<file path="src/rtl/uart_tx_arbiter.sv">
// uart_tx_arbiter: round-robin sharing of one UART transmitter among NUM_REQ sources.
// Define UART_ARB_TAG_EN to prefix a tag byte (8'hA0|id) whenever the source changes.
module uart_tx_arbiter #(
  parameter int NUM_REQ    = 4,
  parameter int TIMEOUT    = 64,
  parameter int GAP_CYCLES = 16
) (
  input  logic                 sys_clk,
  input  logic                 sys_rstn,
  input  logic [NUM_REQ-1:0]   req_valid,
  input  logic [8*NUM_REQ-1:0] req_data,
  output logic [NUM_REQ-1:0]   req_ready,
  output logic [7:0]           tx_data,
  output logic                 tx_int,
  input  logic                 tx_busy,
  output logic [2:0]           cur_id,
  output logic                 arb_busy,
  output logic                 timeout_err
);

  localparam int CMAX = (TIMEOUT > GAP_CYCLES) ? TIMEOUT : GAP_CYCLES;
  localparam int CW   = $clog2(CMAX + 1);

  typedef enum logic [2:0] {
    IDLE, TAG, LAUNCH, WAIT_BUSY, WAIT_DONE, GAP
  } state_e;

  state_e             state_q, state_d;
  logic [CW-1:0]      cnt_q, cnt_d;
  logic [2:0]         rr_q, rr_d;
  logic [2:0]         id_q, id_d;
  logic [7:0]         data_q, data_d;
  logic [NUM_REQ-1:0] rdy_q, rdy_d;
  logic               err_q, err_d;
`ifdef UART_ARB_TAG_EN
  logic               tag_q, tag_d;
  logic               seen_q, seen_d;
  logic [2:0]         last_q, last_d;
`endif

  logic [NUM_REQ-1:0] rot;
  logic [2:0]         gnt_id;
  logic [7:0]         gnt_byte;
  logic               gnt_vld;
  logic               busy_w;

  // X or Z on tx_busy must never look like a busy transmitter
  assign busy_w = (tx_busy === 1'b1);

  function automatic logic [2:0] wrap(input logic [2:0] p, input int k);
    int s;
    s = int'(p) + k;
    if (s >= NUM_REQ) s = s - NUM_REQ;
    return 3'(s);
  endfunction

  always_comb begin
    rot     = NUM_REQ'({req_valid, req_valid} >> rr_q);
    gnt_vld = 1'b0;
    gnt_id  = '0;
    for (int k = NUM_REQ - 1; k >= 0; k--) begin
      if (rot[k]) begin
        gnt_vld = 1'b1;
        gnt_id  = wrap(rr_q, k);
      end
    end
  end

  always_comb begin
    gnt_byte = 8'h00;
    for (int j = 0; j < NUM_REQ; j++) begin
      if (3'(j) == gnt_id) gnt_byte = req_data[8*j +: 8];
    end
  end

  always_ff @(posedge sys_clk or negedge sys_rstn) begin
    if (!sys_rstn) begin
      state_q <= IDLE;
      cnt_q   <= '0;
      rr_q    <= '0;
      id_q    <= '0;
      data_q  <= 8'h00;
      rdy_q   <= '0;
      err_q   <= 1'b0;
`ifdef UART_ARB_TAG_EN
      tag_q   <= 1'b0;
      seen_q  <= 1'b0;
      last_q  <= '0;
`endif
    end else begin
      state_q <= state_d;
      cnt_q   <= cnt_d;
      rr_q    <= rr_d;
      id_q    <= id_d;
      data_q  <= data_d;
      rdy_q   <= rdy_d;
      err_q   <= err_d;
`ifdef UART_ARB_TAG_EN
      tag_q   <= tag_d;
      seen_q  <= seen_d;
      last_q  <= last_d;
`endif
    end
  end

  always_comb begin
    state_d = state_q;
    cnt_d   = cnt_q;
    rr_d    = rr_q;
    id_d    = id_q;
    data_d  = data_q;
    rdy_d   = '0;
    err_d   = err_q;
`ifdef UART_ARB_TAG_EN
    tag_d   = tag_q;
    seen_d  = seen_q;
    last_d  = last_q;
`endif
    unique case (state_q)
      IDLE: begin
        if (gnt_vld) begin
          data_d  = gnt_byte;
          id_d    = gnt_id;
          rdy_d   = NUM_REQ'(1) << gnt_id;
          rr_d    = wrap(gnt_id, 1);
          cnt_d   = '0;
          state_d = LAUNCH;
`ifdef UART_ARB_TAG_EN
          seen_d  = 1'b1;
          last_d  = gnt_id;
          if (!seen_q || last_q != gnt_id) begin
            tag_d   = 1'b1;
            state_d = TAG;
          end
`endif
        end
      end
      TAG: begin
        cnt_d   = '0;
        state_d = LAUNCH;
      end
      LAUNCH: begin
        cnt_d = cnt_q + CW'(1);
        if (cnt_q == CW'(1)) begin
          cnt_d   = '0;
          state_d = WAIT_BUSY;
        end
      end
      WAIT_BUSY: begin
        cnt_d = cnt_q + CW'(1);
        if (busy_w) begin
          cnt_d   = '0;
          state_d = WAIT_DONE;
        end else if (cnt_q == CW'(TIMEOUT - 1)) begin
          cnt_d   = '0;
          err_d   = 1'b1;
          state_d = GAP;
`ifdef UART_ARB_TAG_EN
          tag_d   = 1'b0;
`endif
        end
      end
      WAIT_DONE: begin
        if (!busy_w) begin
          cnt_d   = '0;
          state_d = GAP;
        end
      end
      GAP: begin
        cnt_d = cnt_q + CW'(1);
        if (cnt_q == CW'(GAP_CYCLES - 1)) begin
          cnt_d   = '0;
          state_d = IDLE;
`ifdef UART_ARB_TAG_EN
          if (tag_q) begin
            tag_d   = 1'b0;
            state_d = LAUNCH;
          end
`endif
        end
      end
      default: state_d = IDLE;
    endcase
  end

  always_comb begin
    tx_int      = (state_q != LAUNCH);
    arb_busy    = (state_q != IDLE);
    req_ready   = rdy_q;
    cur_id      = id_q;
    timeout_err = err_q;
    tx_data     = data_q;
`ifdef UART_ARB_TAG_EN
    if (tag_q) tx_data = 8'hA0 | {5'b00000, id_q};
`endif
  end

endmodule

</file>
<file path="config.mk">
export PLATFORM = asap7
export DESIGN_NAME = uart_tx_arbiter
export DESIGN_NICKNAME = d
export VERILOG_FILES = /design/src/rtl/uart_tx_arbiter.sv
export SDC_FILE = /design/constraint.sdc
export NUM_CORES = 1
export LEC_CHECK = 0
export ABC_CLOCK_PERIOD_IN_PS = 430
export BUFFER_PORTS_ARGS = -buffer_cell BUFx2_ASAP7_75t_R
export CORE_MARGIN = 1.2
export CORE_UTILIZATION = 50
export CORNER = WC
export DETAILED_ROUTE_END_ITERATION = 6
export PLACE_DENSITY_LB_ADDON = 0.2
export SLEW_MARGIN = 15
export SYNTH_ARGS = -nofsm -noshare
export SYNTH_HDL_FRONTEND = slang
export SYNTH_SLANG_ARGS = --single-unit
</file>
<file path="constraint.sdc">
# times in ps, capacitances in fF
create_clock -name sys_clk -period 430 [get_ports sys_clk]
set_input_delay 64.5 -clock sys_clk [delete_from_list [all_inputs] [get_ports sys_clk]]
set_output_delay 64.5 -clock sys_clk [all_outputs]
set_load 1 [all_outputs]
</file>
# After elaboration in Yosys (flattened, before gate mapping)
# Index checks and enable logic that the tools add are counted.
# Widths: inputs -> output; s select.
op_classes:
  eq_ne: 18
  addsub: 10
  n_reduce_logical: 8
  n_bitwise: 1
  order_cmp: 5
  shifts: 2
  muxes: 33
ops:
  columns: ["op", "count"]
  rows:
  - ["$mux 3", 15]
  - ["$mux 7", 6]
  - ["$pmux 7 s6", 1]
  - ["$mux 8", 4]
  - ["$pmux 3 s6", 1]
  - ["$ge 4x3->1 const B", 4]
  - ["$sub 3x3->3 const B", 5]
  - ["$add 3x1->4 const B", 2]
  - ["$add 3x2->4 const B", 2]
  - ["$mux 4", 2]
  - ["$ne 2x2->1 const B", 4]
  - ["$shr 8x3->4", 1]
  - ["$add 7x1->7 const B", 1]
  - ["$eq 7x1->1 const B", 1]
  - ["$eq 7x4->1 const B", 1]
  - ["$eq 7x6->1 const B", 1]
  - ["$eq 2x3->1 const A", 2]
  - ["$eq 3x2->1 const B", 2]
  - ["$eq 3x3->1 const B", 2]
  - ["$logic_not 3->1", 2]
  - ["$reduce_and 3->1", 2]
  - ["$reduce_bool 6->1", 1]
  - ["$reduce_and 5->1", 1]
  - ["$mux 1", 4]
  - ["10 further kinds", 10]
totals:
  ff_bits: 29
  input_bits: 39
  output_inout_bits: 18

# Depth between registers and ports, before layout
logic_depth:
  ltp_word: 12
  ltp_mapped: 8
  mapped_depth_nobuf: 5

# Worst setup path before layout
# Ideal clock, no wire load.
synth_timing:
  path_kind: "register to register"
  start: "register cnt_q[0]"
  end: "register cnt_q[3]"
  arrival_ps: 452.3
  stages_incl_launch_ff: 9
  slack_ps: -32.9
  path_buffers: 3
  required_time_ps: 419.4
  path_cell_list: "DFFASRHQNx1 -> BUFx6f -> OR4x1 -> BUFx6f -> OR3x1 -> AOI221x1 -> NAND2x1 -> OA211x2 -> BUFx6f"
synth_between:
  elab_chain_cells: 4
synth_rtl:
  columns: ["element", "line_no", "text"]
  rows:
  - ["start, declared", "29", "logic [CW-1:0] cnt_q, cnt_d;"]
  - ["start signal, assigned", "92", "cnt_q <= cnt_d;"]
  - ["$add 7x1->7 / $eq 7x6->1 (equally long branches)", null, null]
  - ["$mux 7", "154", "end else if (cnt_q == CW'(TIMEOUT - 1)) begin"]
  - ["$mux 7", "151", "if (busy_w) begin"]
  - ["$pmux 7 s6 *", "119", "unique case (state_q)"]
# Mark *: on every way between the ends. The rest lies on a longest branch, timed or not.
# A chain may end at the register's enable or synchronous reset.

# Worst setup path in the final report
layout_timing:
  start: "register state_q[0]"
  end: "register state_q[1]"
layout_between:
  elab_chain_cells: 3
layout_rtl:
  columns: ["element", "line_no", "text"]
  rows:
  - ["start, declared", "28", "state_e state_q, state_d;"]
  - ["start signal, assigned", "91", "state_q <= state_d;"]
  - ["$eq 3x2->1 (tied with other cells)", "119", null]
  - ["$ne 3x3->1 (no line) / $ne 2x2->1 (equally long branches)", null, null]
  - ["$reduce_and 5->1 (no line)", null, null]
# Several ways; a longest one is shown, not always the timed one.

==> impl_metrics.ini <==
[pwr]
sw_frac_of_total = 0.393
clkPwrFrac = 0.073
p_leak_nw = 466
power.density_cell_area_nw_per_um2 = 9480
combPwrFrac = 0.719
switchingPower_uw = 172
ir_drop_uv = 2530
seq_power_share = 0.208
p_int_uw = 265

[cts]
cts_tree = built
clock_latency_ps = 79
htree_levels = 1
cts-root-buf = BUFx2
cts.sinks = 27
clk_transition_reported_paths_ps = 75
clockBufferDepth = 2
cts_buffers = 3

[finish]
drive_gt1_frac = 0.574
layout_commonest_cell = BUFx2
antenna-diode-count = 0
fillers = 353
syn_to_final_growth_pct = 32.7
final_util = 0.688
fin_cells = 445
mostFrequentLayoutCells = 99 x BUFx2, 31 x INVx1, 27 x AND2x2, 27 x DFFASRHQNx1, 27 x TIEHIx1
nNetsFinal = 425

[floorplanning]
fp-row-count = 30
fp.dieH_um = 10.7
core_area_um2 = 66.9
num_io_pins = 57
die_area_um2 = 115
die_w_um = 10.7
start_util = 0.519

[route]
drtAntennaViolNets = 0
drc = 0
routed_via_density = 6.72
post_drt_wl_per_cell_um = 1.81
wl_um = 804
drt-pass1-iter-count = 3
route.vias.total = 2990
drt-initial-drc-count = 66

[worst_setup_path]
reg2regPathDepth = 6
path_max_fanout = 7
worstPathCellList = BUFx3 -> NOR2x2 -> AND3x1 -> AOI221x1 -> OA211x2 -> AOI21x1
timing.rr.start = state_q[0]
critPathKind = flip-flop to flip-flop
arrival_ps = 492
critPathLaunchType = flip-flop
endpoint_kind = flip-flop
reg2reg_to = state_q[1]
r2r_setup_slack_ps = -0.9
cp.required_ps = 491
slowest_delay_ps = 126
cp_slowest_cell = DFFASRHQNx1

[timing]
finalCriticalPeriod_ps = 431
timing.final.crit_share = 1.00
maxSlewViolCount = 0
setup_viol = 1
rsz0062_at_grt = yes
max_clock_freq_mhz = 2320
tightest_slew_ps = 185
hold_violations = 0
worst_slack_ps = -0.869
fin_worst_skew_ps = 7.38
relSlewSlack = 0.421

[placed_design]
dp_cells = 413
hpwl_um = 583
io_buffers = 55
place_congestion = 0.556

[synth]
synthCells = 256
ys_warn_count = 1
yosysSeqAreaShare = 0.295
ys_ff_latch = 27
synth_area_um2 = 34.7
yosys.cell_types.count = 35
syn_area_per_cell_um2 = 0.136

[global_route]
grt_use_total = 0.0802
grt_pass1_wl_mm = 1.20
grt-ovfl-total = 0
grt_max_degree = 28
grt_pass1_vias = 2747

[flow_run]
drv_cap = 0

[min_path]
min_path_type = input port to asynchronous set/reset pin

[run_status]
failed_checks = setup timing
status = finished, violations left
cell usage after synthesis (all sizes together):
| library cell | number | area share |
|---|---|---|
| AO21 | 16 | 0.040 |
| AOI211 | 1 | 0.0050 |
| AOI21 | 4 | 0.013 |
| TIELO | 1 | 0.0013 |
| AOI221 | 2 | 0.012 |
| NOR2 | 7 | 0.018 |
| OR5 | 1 | 0.0038 |
| AO221 | 10 | 0.042 |
| OA31 | 24 | 0.15 |
| AND3 | 11 | 0.028 |
| OR3 | 6 | 0.015 |
| OA211 | 19 | 0.064 |
| AO211 | 1 | 0.0067 |
| OR2 | 3 | 0.0076 |
| AO22 | 1 | 0.0038 |
| OA22 | 1 | 0.0042 |
| OR4 | 4 | 0.012 |
| NOR3 | 1 | 0.0046 |
| AND4 | 1 | 0.0034 |
| AND2 | 29 | 0.073 |
| XOR2 | 1 | 0.0046 |
| AO31 | 1 | 0.0067 |
| NAND3 | 2 | 0.0092 |
| INV | 34 | 0.043 |
| NAND2 | 13 | 0.033 |
| OA21 | 8 | 0.024 |
| OAI21 | 7 | 0.024 |
| BUF | 18 | 0.049 |
| TIEHI | 1 | 0.0013 |
| AO32 | 1 | 0.0034 |
| DFFASRHQN | 27 | 0.29 |
area by class of cell:
| type | count | area [um^2] | area share |
|---|---|---|---|
| clock buffer | 4 | 0.423 | 0.00918 |
| inverter | 34 | 1.53 | 0.0332 |
| multi-input combinational | 178 | 22.2 | 0.482 |
| sequential | 27 | 10.2 | 0.222 |
| tap | 60 | 1.75 | 0.0380 |
| tie | 28 | 1.22 | 0.0266 |
| timing repair buffer | 114 | 8.72 | 0.189 |
per-stage QoR:
step / total power [mW] / cell area, um^2 / worst slack, ps / setup TNS, ps / hold WS (ps)
after floorplan: 0.307 / 35.9 / -29.9 / -71.8 / 36.3
after global placement: 0.359 / 42.5 / 8.02 / 0 / 80.1
after detailed placement: 0.361 / 42.5 / 0.484 / 0 / 81.3
after CTS: 0.404 / 43.6 / -0.696 / -1.29 / 5.35
after global routing: 0.455 / 46.1 / -10.3 / -71.9 / 5.89
final: 0.437 / 46.1 / -0.869 / -0.869 / 4.13
sequential cells by signal, summed over array words and instances (netlist names):
signal / count
cnt_q: 7
cur_id: 2
req_ready: 4
rr_q: 2
state_q: 3
timeout_err: 1
tx_data: 8
worst max path at each step:
stage / end / from
final: state_q[1] / state_q[0]
after global routing: state_q[1] / state_q[0]
after CTS: tx_int / state_q[1]
after detailed placement: state_q[0] / cnt_q[2]
after global placement: tx_data[4] / req_valid[0]
after floorplan: cnt_q[3] / cnt_q[0]
worst max-delay path, delay by kind of cell, from the launching register on:
kind	cells	cell delay (ps)
buffers and inverters	1	47
AO/OA/AOI/OAI	3	179
AND/OR/NAND/NOR	2	60
flip-flops	1	126
timing repair:
item	CTS	global route
hold endpoints to repair	0	0
setup endpoints to repair	11	18
hold buffers	0	0
cloned	0	3
gates resized for setup	6	15
pin swaps	5	12
setup buffers	8	18
cell families after synthesis:
logic type,count (synthesis),share of synthesized area
other,2,0.00252
DFF,27,0.295
xor gates and xnor gates,1,0.00462
and+or+nand+nor,78,0.207
buffers and inverters,52,0.0915
AOI/OAI and AO/OA,96,0.400
power groups by stage:
stage / clock network (mW) / registers [mW] / logic (mW)
after floorplan: 0 / 0.0907 / 0.217
after global placement: 0 / 0.0964 / 0.262
after detailed placement: 0 / 0.0965 / 0.265
after CTS: 0.0322 / 0.0919 / 0.280
after global routing: 0.0336 / 0.0920 / 0.330
final: 0.0319 / 0.0907 / 0.314
per-layer routing:
metal  routed length [um]  share of wire  track usage
M2                    288           0.36        0.182
M3                    369           0.46        0.158
M4                    103           0.13       0.0232
M5                     43          0.053       0.0277
M6                      0              0            0
M7                      0              0            0
Note: power is estimated with default switching activity, not from simulation.
